--- config.mk ---
export PLATFORM = asap7
export DESIGN_NAME = router_ram_fifo_ctrl
export DESIGN_NICKNAME = d
export VERILOG_FILES = /design/src/rtl/router_ram_fifo_ctrl.sv
export SDC_FILE = /design/constraint.sdc
export NUM_CORES = 1
export LEC_CHECK = 0
export BUFFER_PORTS_ARGS = -buffer_cell BUFx2_ASAP7_75t_R
export CAP_MARGIN = 20
export CORE_UTILIZATION = 45
export CORNER = TC
export CTS_CLUSTER_DIAMETER = 50
export DETAILED_ROUTE_END_ITERATION = 16
export PLACE_DENSITY = 0.7
export SYNTH_ARGS = -nofsm -noshare
export SYNTH_HDL_FRONTEND = slang
export SYNTH_SLANG_ARGS = --single-unit
--- constraint.sdc ---
# times in ps, capacitances in fF
create_clock -name clk -period 420 [get_ports clk]
set_input_delay 42 -clock clk [delete_from_list [all_inputs] [get_ports clk]]
set_output_delay 42 -clock clk [all_outputs]
set_load 0.5 [all_outputs]
--- src/rtl/router_ram_fifo_ctrl.sv ---
// Queue controller for the router packet RAM: stream-to-RAM writes, latency-hiding read prefetch into a small output buffer.
// Optional error checking (err_ovf, err_udf, dbg_expect, OB overflow assertion) is enabled by defining ROUTER_FIFO_ERR_CHK_EN.
module router_ram_fifo_ctrl #(
   parameter int unsigned DEPTH    = 12,
   parameter int unsigned WIDTH    = 73,
   parameter int unsigned ADDR_W   = 4,
   parameter int unsigned RD_LAT   = 2,
   parameter int unsigned OB_DEPTH = 3
) (
   input  logic              clk,
   input  logic              rst,
   input  logic              in_valid,
   output logic              in_ready,
   input  logic [WIDTH-1:0]  in_data,
   output logic              out_valid,
   input  logic              out_ready,
   output logic [WIDTH-1:0]  out_data,
   output logic              ram_wr_en,
   output logic [ADDR_W-1:0] ram_wr_addr,
   output logic [WIDTH-1:0]  ram_wr_data,
   output logic              ram_rd_en,
   output logic [ADDR_W-1:0] ram_rd_addr,
   input  logic [WIDTH-1:0]  ram_rd_data,
`ifdef ROUTER_FIFO_ERR_CHK_EN
   input  logic              dbg_expect,
   output logic              err_ovf,
   output logic              err_udf,
`endif
   output logic [ADDR_W+1:0] count
);

   localparam int unsigned CW    = ADDR_W + 2;
   localparam int unsigned OB_AW = (OB_DEPTH > 1) ? $clog2(OB_DEPTH) : 1;

   logic [ADDR_W-1:0] wr_ptr, rd_ptr;
   logic [ADDR_W:0]   ram_cnt;
   logic [RD_LAT-1:0] pipe;
   logic [WIDTH-1:0]  ob_mem [OB_DEPTH];
   logic [OB_AW-1:0]  ob_head, ob_tail;
   logic [CW-1:0]     ob_cnt, inflight_cnt;
   logic              push, pop, issue, capture;

   function automatic logic [ADDR_W-1:0] ptr_inc(input logic [ADDR_W-1:0] p);
      return (p == ADDR_W'(DEPTH - 1)) ? '0 : p + ADDR_W'(1);
   endfunction

   function automatic logic [OB_AW-1:0] ob_inc(input logic [OB_AW-1:0] p);
      return (p == OB_AW'(OB_DEPTH - 1)) ? '0 : p + OB_AW'(1);
   endfunction

   always_comb begin
      inflight_cnt = '0;
      for (int unsigned i = 0; i < RD_LAT; i++)
         inflight_cnt = inflight_cnt + CW'(pipe[i]);
   end

   // Reads already in flight are reserved buffer slots, so the buffer can never overflow.
   always_comb begin
      in_ready  = (ram_cnt < (ADDR_W+1)'(DEPTH));
      push      = in_valid & in_ready;
      out_valid = (ob_cnt != '0);
      pop       = out_valid & out_ready;
      issue     = (ram_cnt != '0) && ((ob_cnt + inflight_cnt - CW'(pop)) < CW'(OB_DEPTH));
      capture   = pipe[RD_LAT-1];
   end

   assign ram_wr_en   = push;
   assign ram_wr_addr = wr_ptr;
   assign ram_wr_data = in_data;
   assign ram_rd_en   = issue;
   assign ram_rd_addr = rd_ptr;
   assign out_data    = ob_mem[ob_head];
   assign count       = CW'(ram_cnt) + inflight_cnt + ob_cnt;

   always_ff @(posedge clk) begin
      if (rst) begin
         wr_ptr  <= '0;
         rd_ptr  <= '0;
         ram_cnt <= '0;
         pipe    <= '0;
      end else begin
         if (push)
            wr_ptr <= ptr_inc(wr_ptr);
         if (issue)
            rd_ptr <= ptr_inc(rd_ptr);
         ram_cnt <= ram_cnt + (ADDR_W+1)'(push) - (ADDR_W+1)'(issue);
         pipe[0] <= issue;
         for (int unsigned i = 1; i < RD_LAT; i++)
            pipe[i] <= pipe[i-1];
      end
   end

   always_ff @(posedge clk) begin
      if (rst) begin
         ob_head <= '0;
         ob_tail <= '0;
         ob_cnt  <= '0;
         for (int unsigned i = 0; i < OB_DEPTH; i++)
            ob_mem[i] <= '0;
      end else begin
         if (capture) begin
            ob_mem[ob_tail] <= ram_rd_data;
            ob_tail         <= ob_inc(ob_tail);
         end
         if (pop)
            ob_head <= ob_inc(ob_head);
         ob_cnt <= ob_cnt + CW'(capture) - CW'(pop);
      end
   end

`ifdef ROUTER_FIFO_ERR_CHK_EN
   logic [4:0] stall_cnt;

   // stall_cnt holds the number of earlier consecutive blocked cycles; the 17th sets the flag.
   always_ff @(posedge clk) begin
      if (rst) begin
         stall_cnt <= '0;
         err_ovf   <= 1'b0;
         err_udf   <= 1'b0;
      end else begin
         if (in_valid && !in_ready) begin
            if (stall_cnt >= 5'd16)
               err_ovf <= 1'b1;
            if (stall_cnt != '1)
               stall_cnt <= stall_cnt + 5'd1;
         end else begin
            stall_cnt <= '0;
         end
         if (out_ready && !out_valid && dbg_expect)
            err_udf <= 1'b1;
      end
   end

`ifndef SYNTHESIS
   always_ff @(posedge clk) begin
      if (!rst)
         assert (!(capture && (ob_cnt == CW'(OB_DEPTH))));
   end
`endif
`endif

endmodule

== Word-level counts from Yosys, hierarchy flattened ==
Memory sizes are Yosys's and may differ from the RTL's. A register that Yosys moved wholly into a read port is not among the register bits.
Cells that the tools add are included.

* Add/subtract/negate cells: 13
* Magnitude comparators: 2
* Eq/ne operators: 4
* Muxes and demuxes: 14
* Bitwise logic cells: 2
* Reduce and logical (&&, ||, !) cells: 4

{| class="wikitable"
|+ Operator list
! cell !! number
|-
| $mux W73 || 1
|-
| $reduce_or A73 Y1 || 1
|-
| $sub A6 B1 Y6 || 2
|-
| $mux W2 || 5
|-
| $add A4 B1 Y4 const B || 2
|-
| $eq A4 B4 Y1 const B || 2
|-
| $mux W4 || 2
|-
| $add A5 B2 Y6 || 1
|-
| $add A6 B1 Y6 || 1
|-
| $add A6 B2 Y6 || 1
|-
| $add A6 B6 Y6 || 1
|-
| $lt A6 B2 Y1 const B || 1
|-
| $mux W1 || 6
|-
| $reduce_bool A6 Y1 || 1
|-
| $add A5 B1 Y5 || 1
|-
| $lt A5 B4 Y1 const B || 1
|-
| $reduce_bool A5 Y1 || 1
|-
| $sub A5 B1 Y5 || 1
|-
| $add A2 B1 Y2 const B || 2
|-
| $eq A2 B2 Y1 const B || 2
|-
| $add A1 B1 Y2 || 1
|-
| $and A1 B1 Y1 || 2
|-
| $logic_and A1 B1 Y1 || 1
|}

* Register bits: 25
* RAM bits: 219
* Output and inout port bits: 164
* Logic and storage cells: 47
* Memories: 1

{| class="wikitable"
|+ Memories
! memory !! depth !! bits a word !! read ports !! clocked after memory_dff !! write ports !! line !! source
|-
| ob_mem || 3 || 73 || 1 || 1 || 3 || 38 || <nowiki>logic [WIDTH-1:0] ob_mem [OB_DEPTH];</nowiki>
|}

== Longest topological paths before layout ==
Gate-level depths: netlist of the first run.

* Word-level depth: 6
* Depth in mapped cells: 13
* Mapped depth without buffers: 11

== Worst setup path after synthesis of the first run ==
Ideal clock, no wire load.

* Path type: register to output
* From: register ob_cnt[1]
* To: output port count[5]
* Data arrival time: 390.0 ps
* Setup slack: -12.0 ps
* Cell stages (with the launch flop): 11
* Path buffers: 1
* Cell sequence: DFFHQNx1 -> BUFx3 -> INVx1 -> FAx1 -> NOR2x1 -> FAx1 -> INVx1 -> FAx1 -> FAx1 -> XOR2x2 -> XNOR2x2

* Word-level cells in the longest chain between the ends: 1

{| class="wikitable"
|+ RTL lines
! element !! line !! source
|-
| start: declaration || 40 || <nowiki>logic [CW-1:0] ob_cnt, inflight_cnt;</nowiki>
|-
| start signal: assignment || 107 || <nowiki>ob_cnt <= ob_cnt + CW'(capture) - CW'(pop);</nowiki>
|-
| $add A6 B6 Y6 || 73 || <nowiki>assign count = CW'(ram_cnt) + inflight_cnt + ob_cnt;</nowiki>
|-
| end: declaration || 29 || <nowiki>output logic [ADDR_W+1:0] count</nowiki>
|}

No other way between the ends.

== Worst setup path after layout of the first run ==
* From: register pipe[1]
* To: output port count[5]

* Word-level cells in the longest chain between the ends: 3

{| class="wikitable"
|+ RTL lines
! element !! line !! source
|-
| start: declaration || 37 || <nowiki>logic [RD_LAT-1:0] pipe;</nowiki>
|-
| start signal: indexed assignment || 89 || <nowiki>pipe[i] <= pipe[i-1];</nowiki>
|-
| $add A1 B1 Y2 || 54 || <nowiki>inflight_cnt = inflight_cnt + CW'(pipe[i]);</nowiki>
|-
| $add A5 B2 Y6 || 73 ||
|-
| $add A6 B6 Y6 || 73 ||
|}

No other way between the ends.

==> results of run 1 <==
placed cells by master (no fill, tap or decap), drive strengths merged, types with 2 or more instances in the layout:
master	synthesis	final
XNOR2	16	16
AND2	43	43
OAI21	222	222
NOR2	86	86
OA21	277	277
OR2	8	8
NAND2	80	80
OR3	57	57
AOI21	4	4
DFFHQN	319	319
AO21	176	176
FA	7	7
INV	177	181
AND3	10	10
BUF	226	417
OR4	6	6
AND4	2	2
XOR2	5	5
NAND3	2	2
OA211	77	77
path summary, 6_finish.rpt:
path	end	slack, ps	cells after the start
setup / recovery	count[5]	-90	12
hold / removal	ob_mem[1][36]	3	3
setup reg to reg	ram_cnt[2]	-5	13
hold reg to reg	ob_mem[3][47]	65	2
routing by layer:
layer | wire length, microns | track usage
M2 | 1853 | 0.2146
M3 | 2307 | 0.1908
M4 | 356 | 0.01825
M5 | 146 | 0.01764
M6 | 14 | 0.003980
M7 | 0 | 0
critical path: stages, from the launching register on:
cell and delay [ps]:
DFFHQNx1 54, BUFx3 24, XNOR2x2 33, INVx2 11, FAx1 34, NOR2x1 25, FAx1 26, INVx1 20
FAx1 34, FAx1 29, XOR2x2 40, XNOR2x2 34, BUFx3 17
kinds of logic (layout without fill, tap and decap cells):
group | Yosys count | in the layout | share of synthesized area
fa+ha+maj | 7 | 7 | 0.006247
buf+inv | 403 | 598 | 0.1078
flops | 319 | 319 | 0.4067
compound gates | 761 | 761 | 0.3495
xor+xnor | 21 | 21 | 0.01479
simple gates | 295 | 295 | 0.1149
sequential cells by signal, summed over array words and instances, names as in the netlist, named ones only:
register	cells
ram_cnt	5
ob_mem	292
pipe	2
ob_tail	2
ram_wr_addr	4
ob_cnt	6
ram_rd_addr	4
ob_head	2
power by group:
part / switching, mW / internal, mW / total [mW]
clock network: 0.316 / 0.339 / 0.655
registers: 0.0468 / 1.01 / 1.06
logic: 0.379 / 0.402 / 0.781
total: 0.742 / 1.75 / 2.50
cell type report:
| class | instances | area share |
|---|---|---|
| clock buffer | 28 | 0.02667 |
| clock inverter | 4 | 0.001313 |
| inverter | 177 | 0.03061 |
| multi-input combinational | 1084 | 0.4349 |
| sequential | 319 | 0.3645 |
| tap | 166 | 0.01896 |
| timing repair buffer | 389 | 0.1231 |
what timing repair did:
| action | in CTS | in global routing |
|---|---|---|
| hold buffers | 147 | 3 |
| resized for setup | 3 | 3 |
| endpoints found under the hold margin | 266 | 4 |
| endpoints found under the setup margin | 4 | 22 |
| setup buffers | 6 | 4 |
| pin swaps | 10 | 4 |
==> flow_metrics.env, run 1 <==
export IMPL_tightest_slew_ps=261.3
export IMPL_synth_fp_nets=1963
export IMPL_drt_iter0_markers=259
export IMPL_status="finished, violations left"
export IMPL_dp_cells=1975
export IMPL_total_power_mw=2.497
export IMPL_vias_per_cell=7.436
export IMPL_drv_cap=0
export IMPL_timing_rr_start="pipe[1]"
export IMPL_seq_area_frac_synth=0.4067
export IMPL_synth_area_sq_um=228.7
export IMPL_cp_required_ps=378
export IMPL_gp_congestion=0.5360
export IMPL_drive_gt1_frac=0.4283
export IMPL_clkSinkCount=319
export IMPL_setup_worst_path_start="pipe[1]"
export IMPL_drc=0
export IMPL_min_from="ram_rd_data[36]"
export IMPL_dieWidth_microns=24.54
export IMPL_start_util=0.4532
export IMPL_cp_end_kind="output pin"
export IMPL_dpl_hpwl_microns=2872
export IMPL_synthFlopType="DFFHQNx1"
export IMPL_nFillCells=2474
export IMPL_placed_area_sq_um=236.0
export IMPL_diodes=0
export IMPL_place_ws_ps=0.4635
export IMPL_clk_pin_slew_ps=16
export IMPL_ys_types=34
export IMPL_instances_no_fill=2167
export IMPL_synth_most_common_cell="DFFHQNx1"
export IMPL_p_leak_nw=274.0
export IMPL_wl_microns=4677
export IMPL_cts_tree="built"
export IMPL_wl_per_cell_microns=2.158
export IMPL_final_nets=2147
export IMPL_layout_min_cycle_time_ps=509.6
export IMPL_cp_start_kind="register"
export IMPL_multi_input_area_sq_um=111.0
export IMPL_ys_ff_latch=319
export IMPL_synthTopCellsByCount="DFFHQNx1, OA21x2, OAI21x1, BUFx2, AO21x1"
export IMPL_grt_overflow=0
export IMPL_portBuffers=167
export IMPL_vias=16110
export IMPL_hold_violations=0
export IMPL_crit_type="register to output pin"
export IMPL_synth_top_cell_by_area="DFFHQNx1"
export IMPL_dieArea_sq_um=602.4
export IMPL_setup_viol=4
export IMPL_yosys_warnings=1
export IMPL_synth_cells=1806
export IMPL_io_pins=314
export IMPL_power_density_nw_per_um2=9779
export IMPL_arrival_ps=468
export IMPL_grt_max_degree=100
export IMPL_hold_class="primary input to register"
export IMPL_finClkSkew_ps=8.464
export IMPL_fin_setup_tns_ps=-156.7
export IMPL_slew_viol_final=0
export IMPL_relSlewSlack=0.1834
export IMPL_clock_path_buffers=3
export IMPL_postSynth_asyncResetShare=0
export IMPL_grt_pass1_wl_microns=7427
export IMPL_rsz0062_at_grt="true"
export IMPL_seq_area_sq_um=93.08
export IMPL_fin_hold_ws_ps=2.782
export IMPL_dieHeight_microns=24.54
export IMPL_max_vdd_ir_drop_uv=3667
export IMPL_ant_nets=0
export IMPL_clk_latency_ps=88
export IMPL_htree_num_levels=1
export IMPL_dr_pass1_iters=4
export IMPL_synth_area_leaders="DFFHQNx1, OA21x2, OAI21x1"
export IMPL_crit_fanout=2
export IMPL_cts_root_buf="BUFx8"
export IMPL_synth_top_area_frac=0.4067
export IMPL_cts_inserted_buffers=19
export IMPL_avgSynthCellArea_sq_um=0.1266
export IMPL_post_route_period_util=1.213
export IMPL_area_growth_pct=11.64
export IMPL_fin_ws_ps=-89.61
export IMPL_track_usage=0.09146
export IMPL_rows=83
export IMPL_failed_checks="setup timing"
export IMPL_fin_util=0.5060
export IMPL_fin_area_sq_um=255.3
export IMPL_core_area_sq_um=504.6
export IMPL_fmax_mhz=1962
export IMPL_first_global_vias=15020
Note: power is estimated with default switching activity, not from simulation.
==> run 2: changes to the inputs <==
- ABC_AREA: unset -> 1
- PLACE_DENSITY: 0.7 -> 0.71
==> run 2 against run 1 <==
Non-clock buffer count down 39. Highest routed layer unchanged. Power up 5.7%. Sequential power down 6%. Critical path depth down 2. Clock skew up 5.5 ps. Global-route usage up 0.66 points. The flow finishes with violations (slew limit, setup timing).
==> flow_metrics.env, run 2 <==
export IMPL_rr_worst_depth=13
export IMPL_cp_required_ps=378
export IMPL_largest_register_ffs=292
export IMPL_rows=79
export IMPL_synthFlopType="DFFHQNx1"
export IMPL_synth_top_area_frac=0.4477
export IMPL_drt_iter0_markers=424
export IMPL_rsz0062_at_grt="true"
export IMPL_ys_types=30
export IMPL_power_density_nw_per_um2=11420
export IMPL_cts_inserted_buffers=18
export IMPL_combPwrFrac=0.369
export IMPL_rr_endpoint="ram_cnt[2]"
export IMPL_fin_util=0.5058
export IMPL_synth_area_leaders="DFFHQNx1, AO21x1, AO32x1"
export IMPL_synth_most_common_cell="AO21x1"
export IMPL_synth_top_cell_by_area="DFFHQNx1"
export IMPL_gp_congestion=0.5220
export IMPL_path_buf_inv=3
export IMPL_p_seq_frac=0.380
export IMPL_fin_ws_ps=-26.88
export IMPL_failed_checks="slew limit, setup timing"
export IMPL_ys_ff_latch=319
export IMPL_clk_pin_slew_ps=18
export IMPL_p_sw_mw=0.8655
export IMPL_clock_path_buffers=3
export IMPL_sw_frac_of_total=0.3278
export IMPL_drv_cap=0
export IMPL_max_vdd_ir_drop_uv=5348
export IMPL_status="finished, violations left"
export IMPL_avgSynthCellArea_sq_um=0.1237
export IMPL_relSlewSlack=-0.03666
export IMPL_dieWidth_microns=23.49
export IMPL_cts_root_buf="BUFx8"
export IMPL_drive_gt1_frac=0.2367
export IMPL_io_pins=314
export IMPL_synth_cells=1680
export IMPL_layout_min_cycle_time_ps=446.9
export IMPL_seq_area_frac_synth=0.4477
export IMPL_drc=0
export IMPL_top_regs="ob_mem: 292 flops, ob_cnt: 6 flops, ram_cnt: 5 flops"
export IMPL_core_area_sq_um=457.3
export IMPL_dpl_hpwl_microns=2593
export IMPL_slowest_delay_ps=63
export IMPL_synth_fp_nets=1837
export IMPL_power_internal_mw=1.775
export IMPL_crit_chain="NOR2x1 -> FAx1 -> BUFx3 -> NOR2x2 -> FAx1 -> INVx1 -> FAx1 -> FAx1 -> XNOR2x2 -> BUFx3"
export IMPL_crit_family="adder cells"
export IMPL_min_path_cells=3
export IMPL_final_common_cell="AO21x1"
export IMPL_setup_viol=3
export IMPL_cts_tree="built"
export IMPL_clkPwrFrac=0.251
export IMPL_crit_type="register to output pin"
export IMPL_dr_pass1_iters=4
export IMPL_area_growth_pct=11.31
export IMPL_grt_max_degree=222
export IMPL_synthTopCellsByCount="AO21x1, DFFHQNx1, INVx1, AO32x1, BUFx2"
export IMPL_final_cell_mix="AO21x1, DFFHQNx1, BUFx2, INVx1, AO32x1"
export IMPL_arrival_ps=405
export IMPL_tightest_slew_ps=331.7
export IMPL_multi_input_area_sq_um=87.13
export IMPL_post_route_period_util=1.064
export IMPL_htree_num_levels=1
export IMPL_hold_violations=0
export IMPL_cpMostUsedCell="FAx1"
export IMPL_grt_overflow=0
export IMPL_yosys_warnings=1
export IMPL_portBuffers=167
export IMPL_crit_fanout=3
export IMPL_dp_cells=1817
export IMPL_clkSinkCount=319
export IMPL_wl_per_cell_microns=2.302
export IMPL_finClkSkew_ps=14.00
export IMPL_slowest_stage="DFFHQNx1"
export IMPL_nFillCells=2231
export IMPL_postSynth_asyncResetShare=0
export IMPL_clk_latency_ps=94
export IMPL_hold_path_end="ram_cnt[3]"
export IMPL_cp_start_kind="register"
export IMPL_vias=15500
export IMPL_final_nets=1993
export IMPL_first_global_vias=14350
export IMPL_timing_rr_start="ob_cnt[1]"
export IMPL_p_leak_nw=205.3
export IMPL_diodes=0
export IMPL_hold_class="primary input to register"
export IMPL_r2r_slack_ps=47
export IMPL_fmax_mhz=2238
export IMPL_cp_end_kind="output pin"
export IMPL_dieArea_sq_um=551.7
export IMPL_ant_nets=0
export IMPL_vias_per_cell=7.735
export IMPL_fin_setup_tns_ps=-49.25
export IMPL_grt_pass1_wl_microns=7267
export IMPL_instances_no_fill=2004
export IMPL_slew_viol_final=39
export IMPL_track_usage=0.09804
export IMPL_largest_register="ob_mem"
export IMPL_wl_microns=4614
export IMPL_seq_area_sq_um=93.06
export IMPL_min_from="rst"
export IMPL_synth_area_sq_um=207.8
export IMPL_dieHeight_microns=23.49
export IMPL_start_util=0.4544
[run 2: cell count changes in the layout (fill, tap and decap cells not counted), sizes merged, moves of 8 or more]
cell | before | now
OA21 | 277 | 8
AO32 | 0 | 219
OAI21 | 222 | 17
AO21 | 176 | 376
INV | 181 | 272
OA211 | 77 | 5
OR3 | 57 | 2
BUF | 417 | 375
AND2 | 43 | 9
AOI21 | 4 | 20
XNOR2 | 16 | 3
NAND2 | 80 | 91
NOR2 | 86 | 94
[run 2: cells by family (layout without fill, tap and decap cells)]
family,Yosys count,in the layout,share of synthesized area
buffers and inverters,483,649,0.1334
adder cells (fa/ha/maj),7,7,0.006876
AND/OR/NAND/NOR,212,212,0.09248
XOR/XNOR,13,13,0.01003
AO/OA/AOI/OAI,646,646,0.3096
flip-flops,319,319,0.4477
[run 2: through the flow]
step / area, sq um / hold slack, ps / power (mW) / setup slack [ps]
after global placement: 211.8 / 64.18 / 1.962 / 38.97
final: 231.3 / 3.695 / 2.640 / -26.88
after floorplan: 207.8 / 50.20 / 1.762 / 65.01
after CTS: 230.6 / 1.740 / 2.639 / -43.04
after detailed placement: 211.8 / 64.61 / 1.968 / 38.26
after global routing: 231.3 / 1.907 / 2.725 / -47.89
[run 2: timing repair]
| action | in CTS | in global routing |
|---|---|---|
| pin swaps | 2 | 4 |
| endpoints found under the setup margin | 3 | 19 |
| hold buffers | 148 | 0 |
| endpoints found under the hold margin | 297 | 0 |
| setup buffers | 4 | 5 |
| gates resized for setup | 3 | 7 |
[run 2: cell type report]
class                           instances  area share
Multi-Input combinational cell        878      0.3767
Inverter                              269     0.05182
Clock inverter                          5    0.004286
Timing Repair Buffer                  350      0.1160
Tap cell                              158     0.01992
Sequential cell                       319      0.4024
Clock buffer                           25     0.02893
[run 2: power by group through the flow]
stage               Clock, mW  Combinational (mW)  Sequential, mW
global route            0.696                1.03            1.00
floorplan                   0               0.738            1.02
CTS                     0.668               0.969            1.00
finish                  0.663               0.975            1.00
detailed placement          0               0.935            1.03
global placement            0               0.929            1.03
[run 2: routing by layer]
metal / global-route usage / vias to the layer above / wire, microns
M1: - / 5969 / -
M2: 0.2233 / 8273 / 1631
M3: 0.2025 / 978 / 2257
M4: 0.02503 / 253 / 538
M5: 0.02529 / 28 / 180
M6: 0.001998 / 0 / 6
M7: 0 / - / 0
[run 2: worst reg2reg max path: cells and delay by family (launching register included)]
| kind | cells | stage delay (ps) |
|---|---|---|
| AO/OA/AOI/OAI | 4 | 108 |
| AND/OR/NAND/NOR | 5 | 90 |
| flip-flops | 1 | 57 |
| buffers and inverters | 2 | 45 |
| XOR/XNOR | 1 | 33 |
| adder cells (fa/ha/maj) | 1 | 26 |
[run 2: how the worst max path moves through the flow]
| stage | endpoint | slack [ps] | startpoint | cells past startpoint |
|---|---|---|---|---|
| finish | count[5] | -27 | pipe[1] | 10 |
| global route | count[5] | -48 | pipe[0] | 10 |
| CTS | count[5] | -43 | pipe[0] | 9 |
| detailed placement | count[5] | 38 | pipe[0] | 9 |
| global placement | count[5] | 39 | pipe[0] | 9 |
| floorplan | count[5] | 65 | ram_cnt[1] | 8 |
==> run 3: changes to the inputs <==
- CORE_MARGIN: unset -> 2
- CTS_CLUSTER_DIAMETER: 50 -> 15
- SETUP_SLACK_MARGIN: unset -> 2.0
==> run 3 against run 2 <==
The flow still finishes with violations (slew limit, setup timing). Global-route usage down 1.6 points. Power up 0.10%. Fmax down 13%. Largest cell class unchanged. Clock power about the same. Register-to-register slack worse by 140 ps.
==> flow_metrics.env, run 3 (synthesis gave the netlist of run 2 again) <==
export IMPL_total_power_mw=2.643
export IMPL_track_usage=0.08179
export IMPL_critPathCapture="ob_mem[0][10]"
export IMPL_cp_end_kind="register"
export IMPL_largest_register="ob_mem"
export IMPL_final_common_cell="AO21x1"
export IMPL_power_density_nw_per_um2=11450
export IMPL_dieWidth_microns=25.49
export IMPL_gp_congestion=0.5301
export IMPL_hold_violations=0
export IMPL_grt_max_degree=222
export IMPL_slew_viol_final=177
export IMPL_clk_latency_ps=87
export IMPL_arrival_ps=591
export IMPL_fmax_mhz=1944
export IMPL_setup_viol=134
export IMPL_start_util=0.4614
export IMPL_crit_type="register to register"
export IMPL_relSlewSlack=-1.367
export IMPL_drc=0
export IMPL_dr_pass1_iters=4
export IMPL_setup_worst_path_start="pipe[1]"
export IMPL_timing_rr_start="pipe[1]"
export IMPL_dpl_hpwl_microns=2634
export IMPL_top_regs="ob_mem: 292 flops, ob_cnt: 6 flops, ram_cnt: 5 flops"
export IMPL_failed_checks="slew limit, setup timing"
export IMPL_wl_per_cell_microns=2.302
export IMPL_vias=15170
export IMPL_fin_setup_tns_ps=-8132
export IMPL_io_pins=314
export IMPL_multi_input_area_sq_um=87.12
export IMPL_r2r_slack_ps=-95
export IMPL_htree_num_levels=1
export IMPL_fin_util=0.5127
export IMPL_final_nets=1992
export IMPL_layout_min_cycle_time_ps=514.5
export IMPL_hold_class="primary input to register"
export IMPL_grt_pass1_wl_microns=7102
export IMPL_core_area_sq_um=450.3
export IMPL_rsz0062_at_grt="true"
export IMPL_diodes=0
export IMPL_cts_tree="built"
export IMPL_first_global_vias=14010
export IMPL_drive_gt1_frac=0.2352
export IMPL_nFillCells=2253
export IMPL_cp_start_kind="register"
export IMPL_wl_microns=4607
export IMPL_p_leak_nw=205.2
export IMPL_clkSinkCount=319
export IMPL_grt_overflow=0
export IMPL_largest_register_ffs=292
export IMPL_dieArea_sq_um=649.6
export IMPL_drv_cap=0
export IMPL_area_growth_pct=11.12
export IMPL_rr_endpoint="ob_mem[0][10]"
export IMPL_cts_root_buf="BUFx8"
export IMPL_rows=78
export IMPL_fin_ws_ps=-94.53
export IMPL_crit_fanout=221
export IMPL_ant_nets=0
export IMPL_rr_worst_depth=4
export IMPL_max_vdd_ir_drop_uv=5852
export IMPL_post_route_period_util=1.225
export IMPL_vias_per_cell=7.580
export IMPL_portBuffers=167
export IMPL_clk_pin_slew_ps=16
export IMPL_cp_required_ps=496
export IMPL_final_cell_mix="AO21x1, BUFx2, DFFHQNx1, INVx1, AO32x1"
export IMPL_finClkSkew_ps=7.552
export IMPL_drt_iter0_markers=432
export IMPL_clock_path_buffers=3
export IMPL_status="finished, violations left"
export IMPL_cts_inserted_buffers=18
export IMPL_tightest_slew_ps=757.6
export IMPL_seq_area_sq_um=93.06
export IMPL_dieHeight_microns=25.49
## run 3: changes by cell type in the layout (fill, tap and decap cells not counted), moves of 2 or more
cell / before / now
INVx5: 2 / 0
BUFx3: 29 / 25
BUFx6f: 3 / 6
BUFx2: 314 / 318
## run 3: worst max-delay path, stage by stage (launching register included)
cell and delay [ps]:
DFFHQNx1 63, BUFx3 29, NOR2x1 18, BUFx10 39, AO32x1 119
## run 3: through the flow
stage | instances | worst slack (ps) | instance area [sq um] | hold WS (ps)
2_1_floorplan | 1680 | 65.01 | 207.8 | 50.20
3_3_place_gp | 1814 | 40.37 | 211.9 | 64.16
3_5_place_dp | 1814 | 32.68 | 211.9 | 64.61
4_1_cts | 2000 | -43.45 | 230.8 | 0.05285
5_1_grt | 2001 | -58.08 | 230.9 | 0.08034
6_report | 2001 | -94.53 | 230.9 | 5.142
## run 3: layout make-up
class | count | share of cell area
Sequential cell | 319 | 0.4030
Multi-Input combinational cell | 878 | 0.3773
Timing Repair Buffer | 349 | 0.1164
Inverter | 269 | 0.05178
Clock buffer | 29 | 0.03151
Tap cell | 156 | 0.01970
Clock inverter | 1 | 0.0003157
## run 3: timing repair
item | in CTS | in global routing
pin swaps | 1 | 2
gates cloned | 0 | 0
endpoints found under the hold margin | 297 | 0
setup endpoints to repair | 3 | 3
setup buffers | 6 | 1
hold buffers | 150 | 0
resized for setup | 4 | 0
## run 3: worst min path at each step
stage / from / to / slack [ps] / cells after the start
5_1_grt: ram_rd_data[7] / ob_mem[0][7] / 0.08 / 3
2_1_floorplan: ram_rd_data[40] / ob_mem[3][40] / 50 / 1
4_1_cts: ram_rd_data[7] / ob_mem[0][7] / 0.05 / 3
3_5_place_dp: ob_mem[1][10] / ob_mem[1][10] / 65 / 2
3_3_place_gp: ob_mem[1][1] / ob_mem[1][1] / 64 / 2
6_report: ram_rd_data[7] / ob_mem[0][7] / 5 / 3
## run 3: power by group
group          switching (mW)  internal [mW]
logic                   0.513          0.463
clock network           0.304          0.360
registers              0.0311          0.972
## run 3: routing by layer
layer,up-vias,wire length (microns),global-route usage
M4,202,506,0.01987
M6,0,14,0.002899
M2,8023,1705,0.1872
M3,933,2236,0.1708
M5,42,144,0.01647
M7,-,0,0
M1,5967,-,-
